[src/rtl/sram1rw_req_adapter.sv]
// Request front end for a single-port SRAM1RW1024x38 macro: post-reset scrub,
// valid/ready request conversion to active-low strobes, and a credit-managed read response FIFO.
module sram1rw_req_adapter #(
   parameter int ADDR_W    = 10,
   parameter int DATA_W    = 38,
   parameter int DEPTH     = 1024,
   parameter int RSP_DEPTH = 3,
   parameter int INIT_EN   = 1,
   parameter logic [DATA_W-1:0] INIT_VALUE = '0
) (
   input  logic              i_clock,
   input  logic              i_reset,
   input  logic              i_req_valid,
   output logic              o_req_ready,
   input  logic              i_req_we,
   input  logic [ADDR_W-1:0] i_req_addr,
   input  logic [DATA_W-1:0] i_req_wdata,
   output logic              o_rsp_valid,
   input  logic              i_rsp_ready,
   output logic [DATA_W-1:0] o_rsp_rdata,
   output logic              o_init_done,
   output logic [ADDR_W-1:0] o_mem_a,
   output logic [DATA_W-1:0] o_mem_i,
   output logic              o_mem_csb,
   output logic              o_mem_web,
   output logic              o_mem_oeb,
   input  logic [DATA_W-1:0] i_mem_o
);

   localparam int PTR_W = (RSP_DEPTH > 1) ? $clog2(RSP_DEPTH) : 1;
   localparam int CNT_W = $clog2(RSP_DEPTH + 1);
   localparam logic [CNT_W:0]    CREDITS  = RSP_DEPTH[CNT_W:0];
   localparam logic [PTR_W-1:0]  PTR_LAST = PTR_W'(RSP_DEPTH - 1);
   localparam logic [ADDR_W-1:0] CNT_LAST = ADDR_W'(DEPTH - 1);

   typedef enum logic {S_INIT, S_RUN} state_t;
   localparam state_t RST_STATE = (INIT_EN != 0) ? S_INIT : S_RUN;

   state_t              r_state;
   state_t              w_state_nxt;
   logic [ADDR_W-1:0]   r_cnt;
   logic                r_init_done;
   logic                r_rd_pend;
   logic [ADDR_W-1:0]   r_a_hold;
   logic [DATA_W-1:0]   r_i_hold;
   logic [DATA_W-1:0]   r_fifo [RSP_DEPTH];
   logic [PTR_W-1:0]    r_wr_ptr;
   logic [PTR_W-1:0]    r_rd_ptr;
   logic [CNT_W-1:0]    r_count;
   logic [CNT_W:0]      w_used;
   logic                w_ready;
   logic                w_fire;
   logic                w_push;
   logic                w_pop;

   // Credits cover both stored responses and the read whose data is still on mem_o.
   assign w_used  = {1'b0, r_count} + {{CNT_W{1'b0}}, r_rd_pend};
   assign w_ready = !i_reset && (r_state == S_RUN) && (w_used < CREDITS);
   assign w_fire  = i_req_valid && w_ready;
   assign w_push  = r_rd_pend;
   assign w_pop   = i_rsp_ready && (r_count != '0);

   assign o_req_ready = w_ready;
   assign o_rsp_valid = (r_count != '0);
   assign o_rsp_rdata = r_fifo[r_rd_ptr];
   assign o_init_done = r_init_done;

   always_ff @(posedge i_clock or posedge i_reset) begin
      if (i_reset) r_state <= RST_STATE;
      else         r_state <= w_state_nxt;
   end

   always_comb begin
      w_state_nxt = r_state;
      o_mem_csb   = 1'b1;
      o_mem_web   = 1'b1;
      o_mem_oeb   = 1'b1;
      o_mem_a     = r_a_hold;
      o_mem_i     = r_i_hold;
      if (!i_reset) begin
         case (r_state)
            S_INIT: begin
               o_mem_csb = 1'b0;
               o_mem_web = 1'b0;
               o_mem_a   = r_cnt;
               o_mem_i   = INIT_VALUE;
               if (r_cnt == CNT_LAST) w_state_nxt = S_RUN;
            end
            S_RUN: begin
               if (w_fire) begin
                  o_mem_csb = 1'b0;
                  o_mem_a   = i_req_addr;
                  if (i_req_we) begin
                     o_mem_web = 1'b0;
                     o_mem_i   = i_req_wdata;
                  end else begin
                     o_mem_oeb = 1'b0;
                  end
               end
            end
            default: w_state_nxt = RST_STATE;
         endcase
      end
   end

   always_ff @(posedge i_clock or posedge i_reset) begin
      if (i_reset) begin
         r_cnt       <= '0;
         r_init_done <= 1'b0;
         r_rd_pend   <= 1'b0;
         r_a_hold    <= '0;
         r_i_hold    <= '0;
         r_wr_ptr    <= '0;
         r_rd_ptr    <= '0;
         r_count     <= '0;
      end else begin
         if (r_state == S_INIT) r_cnt <= r_cnt + ADDR_W'(1);
         r_init_done <= r_init_done | (r_state == S_RUN);
         r_rd_pend   <= w_fire && !i_req_we;
         if (!o_mem_csb) r_a_hold <= o_mem_a;
         if (!o_mem_csb && !o_mem_web) r_i_hold <= o_mem_i;
         if (w_push) r_wr_ptr <= (r_wr_ptr == PTR_LAST) ? '0 : r_wr_ptr + PTR_W'(1);
         if (w_pop)  r_rd_ptr <= (r_rd_ptr == PTR_LAST) ? '0 : r_rd_ptr + PTR_W'(1);
         case ({w_push, w_pop})
            2'b10:   r_count <= r_count + CNT_W'(1);
            2'b01:   r_count <= r_count - CNT_W'(1);
            default: r_count <= r_count;
         endcase
      end
   end

   // Macro output is valid for exactly the cycle after the read strobe.
   always_ff @(posedge i_clock) begin
      if (w_push) r_fifo[r_wr_ptr] <= i_mem_o;
   end

   a_credit: assert property (@(posedge i_clock) disable iff (i_reset) w_used <= CREDITS);

endmodule
[config.mk]
export PLATFORM = asap7
export DESIGN_NAME = sram1rw_req_adapter
export DESIGN_NICKNAME = d
export VERILOG_FILES = /design/src/rtl/sram1rw_req_adapter.sv
export SDC_FILE = /design/constraint.sdc
export NUM_CORES = 1
export LEC_CHECK = 0
export BUFFER_PORTS_ARGS = -buffer_cell BUFx2_ASAP7_75t_R
export CAP_MARGIN = 40
export CORE_MARGIN = 3
export CORE_UTILIZATION = 39
export CORNER = BC
export DETAILED_ROUTE_END_ITERATION = 12
export GPL_ROUTABILITY_DRIVEN = 0
export GPL_TIMING_DRIVEN = 0
export HOLD_SLACK_MARGIN = 12.0
export PLACE_DENSITY = 0.7
export SETUP_SLACK_MARGIN = 5.0
export SLEW_MARGIN = 20
export SYNTH_ARGS = -nofsm -noshare
export SYNTH_HDL_FRONTEND = slang
export SYNTH_SLANG_ARGS = --single-unit
export TNS_END_PERCENT = 5
[constraint.sdc]
# times in ps, capacitances in fF
create_clock -name i_clock -period 390 [get_ports i_clock]
set_clock_uncertainty 5 [all_clocks]
set_input_delay 39 -clock i_clock [delete_from_list [all_inputs] [get_ports i_clock]]
set_output_delay 39 -clock i_clock [all_outputs]
set_load 0.5 [all_outputs]
# Word-level counts from Yosys, hierarchy flattened
# Memories as Yosys holds them, arrays and structs flattened.
# Index checks and enable logic that the tools add are counted.
# Widths: inputs -> output; s select.
# word_totals
reg_bits,67
mem_bits_rw,114
input_bits,91
out_inout_bits,92
elab_cells,61
mem_count,1
# mem_list
name,depth,width,rd,rd_ports_with_merged_regs,wr,line_no,source
r_fifo,3,38,1,0,1,46,logic [DATA_W-1:0] r_fifo [RSP_DEPTH];
# op_classes
n_addsub,6
order_cmp,1
n_eq_ne,5
n_mux,25
bitwise_logic,2
reduce_logical,12
# ops
op,n
$mux 38,3
$pmux 38 s2,1
$mux 10,2
$pmux 10 s2,1
$mux 1,13
$add 10x1->10 const B,1
$eq 10x10->1 const B,1
$add 2x1->2 const B,3
$eq 2x2->1 const B,3
$logic_and 1x1->1,6
$logic_not 1->1,4
$mux 2,2
$pmux 1 s2,2
$pmux 2 s2,1
$reduce_bool 2->1,2
$add 2x1->3,1
$lt 3x2->1 const B,1
$eq 2x1->1 const B,1
$sub 2x1->2 const B,1
$not 1->1,1
$or 1x1->1,1

# Longest topological paths before layout
# Gate-level depths: netlist (run 1).
# logic_depth
ltp_word,9
ltp_mapped,6
mapped_depth_nobuf,3

# Least setup slack after synthesis (run 1)
# OpenSTA, ideal clock, no wires.
# synth_path
path_kind,input -> output
start,in i_reset
end,out o_mem_a[1]
arrival_ps,298.9
setup_slack_ps,47.1
stages,5
path_buffers,2
path_cell_list,BUFx3 > INVx1 > AND2x2 > BUFx2 > AO222x2
# synth_via
elab_chain_len,7
# synth_lines
element,line_no,source
start: declaration,12,"input logic i_reset,"
$logic_not 1->1 (no source line),n/a,
$logic_and 1x1->1 (2 in series),58,assign w_ready = !i_reset && (r_state == S_RUN) && (w_used < CREDITS);
$logic_and 1x1->1,59,assign w_fire = i_req_valid && w_ready;
$mux 10,90,if (w_fire) begin
$pmux 10 s2,81,case (r_state)
$mux 10 (*),80,if (!i_reset) begin
end: declaration,22,"output logic [ADDR_W-1:0] o_mem_a,"
# Mark *: on every way between the ends. The rest lies on a longest branch, timed or not.

# Worst setup path in the final report (run 1)
# layout_path
start,reg r_rd_pend
end,out o_mem_a[9]
# layout_via
elab_chain_len,7
# layout_lines
element,line_no,source
start: declaration,43,logic r_rd_pend;
start signal: assignment,119,r_rd_pend <= w_fire && !i_req_we;
$add 2x1->3,57,"assign w_used = {1'b0, r_count} + {{CNT_W{1'b0}}, r_rd_pend};"
$lt 3x2->1,58,
$logic_and 1x1->1,58,
$logic_and 1x1->1,59,
$mux 10,90,
$pmux 10 s2,81,
$mux 10,80,
# Every way passes these cells.

==> results of run 1 <==
[per-stage QoR]
step | util (%) | setup WS [ps] | setup TNS, ps | cells
after floorplan | - | 47.06 | 0 | 1110
after global placement | 45.33 | -33.97 | -282.3 | 1430
after detailed placement | 45.52 | 112.9 | 0 | 1432
after CTS | 51.86 | 68.88 | 0 | 1672
after global routing | 51.97 | 58.33 | 0 | 1677
final | 51.97 | 70.52 | 0 | 1677
[timing repair]
| item | in CTS | in global routing |
|---|---|---|
| hold buffers | 208 | 5 |
| hold endpoints to repair | 182 | 5 |
| setup buffers | 0 | 0 |
[critical path, delay by kind of cell (launching register included)]
family | cells | cell delay (ps)
compound gates | 2 | 66
simple gates | 1 | 24
buf+inv | 3 | 66
flops | 1 | 51
[flip-flops by register name (all words and copies together) (netlist names)]
name	count
r_cnt	10
r_state	1
r_rd_pend	1
r_wr_ptr	2
o_init_done	1
r_rd_ptr	2
r_count	2
r_fifo	114
r_i_hold	38
r_a_hold	10
[cell type report]
class | instances | area (um2)
fillers | 1689 | 168.6
multi-input cells | 575 | 64.09
flip-flops and latches | 181 | 58.64
repair buffers | 397 | 29.44
plain buffers | 107 | 8.340
inverters | 180 | 7.888
well taps | 138 | 4.024
clock buffers | 18 | 3.601
clock inverters | 14 | 3.499
tie cells | 67 | 2.931
[routing by layer]
layer	wire, um	vias up	global-route usage, %
M6	0	0	0
M2	1496	6736	17.68
M1	-	4640	-
M4	589	148	3.292
M5	183	0	2.426
M3	1894	1010	14.75
M7	0	-	0
[placed cells by master, fill, tap and decap left out, drive strengths merged, types with 39 or more instances in the layout]
master	n
DFFHQN	114
AND4	61
TIEHI	67
OA21	77
OR4	82
NAND2	44
INV	185
AO21	81
OA211	39
BUF	522
NOR2	42
AO221	76
DFFASRHQN	67
[worst max-delay path by stage]
stage | from | to | slack [ps] | cells past startpoint
6_report | r_rd_pend$_DFF_PP0_ | o_mem_a[9] | 71 | 6
2_1_floorplan | i_reset | o_mem_a[1] | 47 | 5
4_1_cts | r_rd_pend$_DFF_PP0_ | o_mem_a[9] | 69 | 6
3_3_place_gp | i_reset | o_mem_a[7] | -34 | 7
3_5_place_dp | i_reset | o_mem_a[8] | 113 | 8
5_1_grt | r_rd_pend$_DFF_PP0_ | o_mem_a[9] | 58 | 6
[power by group through the flow]
| stage | combinational (W) | sequential, W | clock (W) |
|---|---|---|---|
| 6_report | 0.00148 | 0.00122 | 0.000632 |
| 5_1_grt | 0.00156 | 0.00124 | 0.000655 |
| 4_1_cts | 0.00149 | 0.00122 | 0.000634 |
| 3_5_place_dp | 0.00142 | 0.00125 | 0 |
| 3_3_place_gp | 0.00141 | 0.00125 | 0 |
| 2_1_floorplan | 0.00106 | 0.00124 | 0 |
[logic make-up (layout without fill, tap and decap cells)]
logic type      after synthesis  count (layout)
compound gates              314             314
flops                       181             181
simple gates                250             250
xor+xnor                     11              11
buf+inv                     287             716
other cells                   1              67
==> run metrics, run 1 <==
Post-DP Area=about 160 um2; main combinational cell family by area after synthesis=compound AO/OA/AOI/OAI gates; Power Density=around 18000 nW/um2; fmax=3130 MHz; simple logic cell fraction of the synthesized area=17.31%; max-cap check violation count=0; reg2reg setup slack=around 170 ps; top-count cell post-synth=INVx1; layout cell share with drive strength beyond 1=between 40 and 50%; Final period util=81.92%; gr ovfl total=0; clock power share=a little under a fifth; dominant synthesized flop cell=DFFHQNx1; Post-DRT Antenna Nets=0; CTS H-tree depth=4; Crit Path Max Fanout=10; First DRT Iteration DRCs=458; flops & latches, synth=about 180; Reg2Reg Launch Point=r_rd_pend$_DFF_PP0_; CP startpoint kind=flip-flop; sequential cell area fraction in the yosys report=between 40% and 50%; global-route wire length before repair=slightly above 6000 um; xor-xnor portion of the synthesized cell area=between 1 and 1.5%; adder-cell share of the synthesized area=0%; die height=about 25 um; RSZ-0062 raised after global routing=false; RR Endpoint=r_a_hold[4]$_DFFE_PP0N_; clock buffer depth=2; top area cells in the synthesized netlist=DFFHQNx1 (24%), DFFASRHQNx1 (18%), AO221x1 (8.0%); status=finished clean; Clk Latency, worst-skew pair=about 67 ps; Initial DRT Pass Iterations=5; CTS buffer count=17; final wirelength=about 4200 um; final instance area=182.5 um2; Comb pwr share=44.3%; Cells after Synth=approximately 1000; CTS tree=built; Rel. slew slack=between 70% and 80%; worst hold start=i_mem_o[32]; worst hold path endpoint=r_fifo[1][32]$_DFFE_PP_; Sw Pwr=around 0.0011 W; number of vias in the routed layout=between 10000 and 15000; hold slack=between 10 and 15 ps; Ys Warns=1; Final Setup Violations=0; Root Driver=BUFx4; Critical Path RT=~350 ps; cell repeated most along the worst path=BUFx2; CP arrival=between 200 and 300 ps; wire per inst=approximately 2.5 um; Async S/R FF share, synth=37.02%; Synth area leader=DFFHQNx1; largest net degree at the start of global routing=31; Die Area=618.9 um2; io pins=between 150 and 200; DR vias/cell=about 7.5; CP Cell Sequence=BUFx3 > AO21x1 > AND3x1 > BUFx2 > AO222x2 > BUFx2; Mapped Avg Cell Area=about 0.13 um2; Buffers on Ports=182; actual slew at the worst max-slew pin=slightly above 70 ps; sw frac=34.29%; Hold Path Stages=4; critical path class=reg2out; CP peak stage delay=between 50 and 60 ps; share of the synthesized area in the top cell type=23.92%; min Tclk post-route=319.5 ps; Worst-path clk slew=about 18 ps; fin. max-slew vios=0; post-CTS sizing=0; Worst VDD drop=roughly 5400 uV; complex-gate fraction of the synthesized area=roughly 28%; crit end category=primary output; synthesized area=139.0 um2; row count=69; R2R depth=6; chip width=about 25 um; fin nets=about 1600; sequential share of power=between 30% and 40%; endpoints failing hold=0; initial core utilization=~40%; area delta synth->final=31.27%; detailed placer's ending HPWL=around 2900 um; diode count=0; HP Class=in2reg; DR DRC count=0; total power=roughly 0.0033 W; vias in the first global route=around 11000; GRT Resource Usage Total=under 10%; Post-synth top cells=INVx1 (180), DFFHQNx1 (114), BUFx2 (94); leak pwr=99.07 nW; Yosys cell types=30; number of clock sinks=roughly 180; CP max-delay cell=DFFASRHQNx1; Core Area=~350 um2; Internal=0.002190 W
No activity file was read; power rests on OpenSTA's default activity.
==> inputs of run 2 (changes only) <==
==> constraint.sdc (replaced) <==
# times in ps, capacitances in fF
create_clock -name i_clock -period 315 [get_ports i_clock]
set_clock_uncertainty 5 [all_clocks]
set_input_delay 31.5 -clock i_clock [delete_from_list [all_inputs] [get_ports i_clock]]
set_output_delay 31.5 -clock i_clock [all_outputs]
set_load 0.5 [all_outputs]
==> run metrics, run 2 (synthesized netlist as in run 1, its figures left out) <==
status=finished clean (unchanged); area delta synth->final=34.78% (was 31.27%); min Tclk post-route=between 300 and 400 ps; Worst Path Buf+Inv=3 (unchanged); DR WL M3=1878 um (was 1894 um); Initial DRT Pass Iterations=4 (was 5); critical path class=reg2out (unchanged); DP Worst Slack=63.88 ps (was 112.9 ps); CTS H-tree depth=4 (unchanged); Clk Latency, worst-skew pair=66 ps (was 67 ps); Placed Cells incl. Taps=1432 (unchanged); First DRT Iteration DRCs=346 (was 458); Rel. slew slack=79.93% (was 77.95%); Worst-path clk slew=15 ps (was 18 ps); final wirelength=4236 um (was 4164 um); M4 wire length=634 um (was 589 um); number of vias in the routed layout=13000 (was 12530); CP peak stage delay=47 ps (was 51 ps); CP Cell Sequence=BUFx3 > AOI21x1 > OR3x2 > BUFx6f > AO221x1 > BUFx2 (was BUFx3 > AO21x1 > AND3x1 > BUFx2 > AO222x2 > BUFx2); Final TNS setup=0 ps (unchanged); CTS buffer count=17 (unchanged); largest registers=r_fifo: 114 flops, r_i_hold: 38 flops (unchanged); gr ovfl total=0 (unchanged); commonest non-fill, non-tap cells in the layout=BUFx2 (556), INVx1 (179), DFFHQNx1 (114) (was BUFx2 (489), INVx1 (179), DFFHQNx1 (114)); actual slew at the worst max-slew pin=64.21 ps (was 70.57 ps); Final Setup Violations=0 (unchanged); Core Area=351.1 um2 (unchanged); diode count=0 (unchanged); fmax=between 3000 and 4000 MHz; WL M2=1531 um (was 1496 um); fin nets=1687 (was 1617); max-cap check violation count=0 (unchanged); hold slack=15.68 ps (was 14.91 ps); Power Density=22400 nW/um2 (was 18270 nW/um2); endpoints failing hold=0 (unchanged); global-route wire length before repair=6329 um (was 6192 um); row count=69 (unchanged); Root Driver=BUFx4 (unchanged); Final WS setup=14.93 ps (was 70.52 ps); Buffers on Ports=182 (unchanged); CP arrival=264 ps (was 275 ps); io pins=183 (unchanged); leak pwr=104.0 nW (was 99.07 nW); die height=24.88 um (unchanged); Largest register FFs=114 (unchanged); vias in the first global route=11450 (was 11210); RSZ-0062 raised after global routing=true (was false); chip width=24.88 um (unchanged); CP startpoint kind=flip-flop (unchanged); detailed placer's ending HPWL=2877 um (was 2885 um); crit end category=primary output (unchanged); Worst VDD drop=6561 uV (was 5434 uV); wire per inst=2.425 um (was 2.483 um); most common cell after layout, fill and taps aside=BUFx2 (unchanged); layout cell share with drive strength beyond 1=48.17% (was 45.74%); clock buffer depth=2 (unchanged); Top reg by flops=r_fifo (unchanged); initial core utilization=39.59% (unchanged); Post-Layout Cell Count=1747 (was 1677); HP Class=in2reg (unchanged); number of clock sinks=181 (unchanged); Core Util, Final=53.36% (was 51.97%); DR vias/cell=7.440 (was 7.474); GRT Resource Usage Total=7.948% (was 7.807%); Die Area=618.9 um2 (unchanged); CP max-delay cell=DFFASRHQNx1 (unchanged); Post-DRT Antenna Nets=0 (unchanged); CTS tree=built (unchanged); reg2reg setup slack=104 ps (was 170 ps); Final period util=95.26%; largest net degree at the start of global routing=34 (was 31); Critical Path RT=279 ps (was 346 ps); CP delay by family, top=buffers and inverters (unchanged); DR DRC count=0 (unchanged); Crit Path Max Fanout=10 (unchanged); fin. max-slew vios=0 (unchanged)
[run 2: cell type report]
| cell class | instances | area, um2 |
|---|---|---|
| well taps | 138 | 4.024 |
| clock inverters | 12 | 2.406 |
| clock buffers | 20 | 4.418 |
| fillers | 1689 | 163.8 |
| inverters | 180 | 7.888 |
| multi-input cells | 575 | 64.11 |
| plain buffers | 107 | 8.354 |
| tie cells | 67 | 2.931 |
| repair buffers | 467 | 34.57 |
| flip-flops and latches | 181 | 58.64 |
[run 2: final timing paths]
check,startpoint,endpoint,cells past startpoint
worst min register to register,o_init_done$_DFF_PP0_,o_init_done$_DFF_PP0_,1
worst max-delay path,r_rd_pend$_DFF_PP0_,o_mem_i[3],6
max in group asynchronous,i_reset,r_i_hold[37]$_DFFE_PP0P_,7
min in group asynchronous,i_reset,r_wr_ptr[1]$_DFFE_PP0P_,6
worst max register to register,r_rd_pend$_DFF_PP0_,r_i_hold[27]$_DFFE_PP0P_,6
worst min-delay path,i_req_wdata[14],r_i_hold[14]$_DFFE_PP0P_,5
[run 2: tightest hold or removal path, delay by kind of cell]
kind,cells,cell delay (ps)
buf+inv,3,35
compound gates,1,17
simple gates,1,12
[run 2: where the power goes]
part           total [W]  switching (W)  internal, W
sequential       0.00152       0.000140      0.00138
clock           0.000834       0.000398     0.000436
combinational    0.00185       0.000865     0.000981
total            0.00420        0.00140      0.00279
[run 2: through the flow]
step,area (um2),power (W)
detailed placement,159.8,0.003303
CTS,187.1,0.004209
floorplan,141.9,0.002849
global placement,159.2,0.003293
global route,187.3,0.004336
finish,187.3,0.004196
[run 2: per-layer routing]
metal / vias to the layer above / track usage, %
M1: 4780 / -
M2: 6914 / 18.21
M3: 1147 / 14.83
M4: 145 / 3.336
M5: 10 / 2.490
M6: 2 / 0
M7: - / 0
[run 2: repair_timing]
item / CTS / global route
setup buffers: 0 / 2
resized for setup: 1 / 1
endpoints found under the hold margin: 176 / 1
hold buffers: 280 / 1
setup endpoints to repair: 3 / 22
pin swaps: 0 / 1
==> inputs of run 3 (changes only) <==
--- a/config.mk
+++ b/config.mk
@@ -14,6 +14,7 @@
 export GPL_ROUTABILITY_DRIVEN = 0
 export GPL_TIMING_DRIVEN = 0
 export HOLD_SLACK_MARGIN = 12.0
+export MAX_ROUTING_LAYER = M5
 export PLACE_DENSITY = 0.7
 export SETUP_SLACK_MARGIN = 5.0
 export SLEW_MARGIN = 20
==> run metrics, run 3 (synthesized netlist as in run 1, its figures left out) <==
Hold Path Stages=5 (unchanged); die height=24.88 um (unchanged); diode count=0 (unchanged); Rel. slew slack=79.04% (was 79.93%); CP peak stage delay=48 ps (was 47 ps); vias in the first global route=11410 (was 11450); cell repeated most along the worst path=BUFx3; HP Class=in2reg (unchanged); final wirelength=4229 um (was 4236 um); Crit path depth=6 (unchanged); commonest non-fill, non-tap cells in the layout=BUFx2 (556), INVx1 (179), DFFHQNx1 (114) (unchanged); gr ovfl total=0 (unchanged); CP max-delay cell=DFFASRHQNx1 (unchanged); Critical Path RT=279 ps (about the same); layout cell share with drive strength beyond 1=48.17% (unchanged); chip width=24.88 um (unchanged); status=finished clean (unchanged); RSZ-0062 raised after global routing=true (unchanged); Die Area=618.9 um2 (unchanged); Worst VDD drop=6557 uV (was 6561 uV); DR DRC count=0 (unchanged); footprint of the multi-input gates=64.11 um2 (unchanged); fmax=3325 MHz (was 3333 MHz); clock buffer depth=2 (unchanged); io pins=183 (unchanged); number of clock sinks=181 (unchanged); total power=0.004199 W (was 0.004196 W); Reg area=58.64 um2 (unchanged); Power Density=22410 nW/um2 (was 22400 nW/um2); fin nets=1687 (unchanged); leak pwr=104.0 nW (unchanged); max-cap check violation count=0 (unchanged); detailed placer's ending HPWL=2877 um (unchanged); CP delay by family, top=compound AO/OA/AOI/OAI gates (was buffers and inverters); actual slew at the worst max-slew pin=67.06 ps (was 64.21 ps); Buffers on Ports=182 (unchanged); min Tclk post-route=300.8 ps (was 300.1 ps); Final Setup Violations=0 (unchanged); fin. max-slew vios=0 (unchanged); CTS buffer count=17 (unchanged); area delta synth->final=34.78% (unchanged); Final period util=95.49% (was 95.26%); endpoints failing hold=0 (unchanged); First DRT Iteration DRCs=412 (was 346); number of vias in the routed layout=12830 (was 13000); DR vias/cell=7.342 (was 7.440); crit end category=primary output (unchanged); Clk Latency, worst-skew pair=66 ps (about the same); Top reg by flops=r_fifo (unchanged); most common cell after layout, fill and taps aside=BUFx2 (unchanged); largest registers=r_fifo: 114 flops, r_i_hold: 38 flops (unchanged); global-route wire length before repair=6336 um (was 6329 um); Post-DRT Antenna Nets=0 (unchanged); Worst-path clk slew=15 ps (about the same); Core Area=351.1 um2 (unchanged); Crit Path Max Fanout=10 (unchanged); Worst Path Buf+Inv=3 (unchanged); CP Cell Sequence=BUFx3 > AO21x2 > AND3x1 > BUFx3 > AO222x2 > BUFx2 (was BUFx3 > AOI21x1 > OR3x2 > BUFx6f > AO221x1 > BUFx2); CTS H-tree depth=4 (unchanged); initial core utilization=39.59% (unchanged); Largest register FFs=114 (unchanged); R2R depth=6 (unchanged); largest net degree at the start of global routing=34 (unchanged); GRT Resource Usage Total=10.34% (was 7.948%); Root Driver=BUFx4 (unchanged); row count=69 (unchanged); Placed Cells incl. Taps=1432 (unchanged); critical path class=reg2out (unchanged); Initial DRT Pass Iterations=4 (unchanged); wire per inst=2.421 um (was 2.425 um); Post-Layout Cell Count=1747 (unchanged); CTS tree=built (unchanged); Layout fillers=1689 (unchanged); CP arrival=264 ps (about the same); CP startpoint kind=flip-flop (unchanged)
[run 3: cell counts in the layout (fill, tap and decap cells not counted)]
Identical to the previous run, type by type.
[run 3: worst register-to-register path, stage delays in order (launching register included)]
cell and delay [ps]:
DFFASRHQNx1 48, BUFx3 23, AO21x2 25, AND3x1 30, BUFx2 27, AO221x1 22, BUFx2 14
[run 3: final timing paths]
path                                                  to  slack (ps)             startpoint
worst min-delay path            r_i_hold[14]$_DFFE_PP0P_          15        i_req_wdata[14]
min in group asynchronous        r_wr_ptr[1]$_DFFE_PP0P_          28                i_reset
worst min register to register     o_init_done$_DFF_PP0_          31  o_init_done$_DFF_PP0_
worst max register to register  r_i_hold[27]$_DFFE_PP0P_         105    r_rd_pend$_DFF_PP0_
max in group asynchronous           r_cnt[5]$_DFFE_PP0N_         221                i_reset
worst max-delay path                          o_mem_a[9]          14    r_rd_pend$_DFF_PP0_
[run 3: timing repair]
item / CTS / global route
setup buffers: 0 / 2
pin swaps: 0 / 1
hold endpoints to repair: 176 / 1
gates resized for setup: 1 / 1
hold buffers: 280 / 1
setup endpoints to repair: 3 / 23
[run 3: where the power goes]
| part | internal [W] | switching (W) |
|---|---|---|
| registers | 0.00138 | 0.000140 |
| logic | 0.000981 | 0.000866 |
| clock network | 0.000436 | 0.000400 |
[run 3: metrics by stage]
stage               area (um2)  worst slack [ps]  setup TNS, ps  hold WS (ps)  utilization (%)
detailed placement       159.8             63.79              0         31.17            45.52
global placement         159.2           -0.4623         -1.715         30.87            45.34
CTS                      187.1             6.155              0         12.21            53.28
finish                   187.3             14.22              0         15.47            53.36
global route             187.3             2.804              0         13.09            53.36
floorplan                141.9             63.93              0         29.59                -
[run 3: cell type report]
cell class | count | area share, %
buffer | 107 | 4.460
multi-input combinational | 575 | 34.22
timing repair buffer | 467 | 18.45
clock buffer | 20 | 2.358
tap | 138 | 2.148
sequential | 181 | 31.30
inverter | 180 | 4.210
clock inverter | 12 | 1.284
tie | 67 | 1.564
[run 3: routing by layer]
layer / vias up / global-route usage (%) / share of wire, % / wire length (um)
M1: 4780 / - / - / -
M2: 6771 / 18.38 / 37 / 1563
M3: 1147 / 15.08 / 45 / 1901
M4: 129 / 3.124 / 14 / 601
M5: 0 / 2.157 / 3.8 / 162
M6: 0 / - / 0 / 0
M7: - / - / 0 / 0
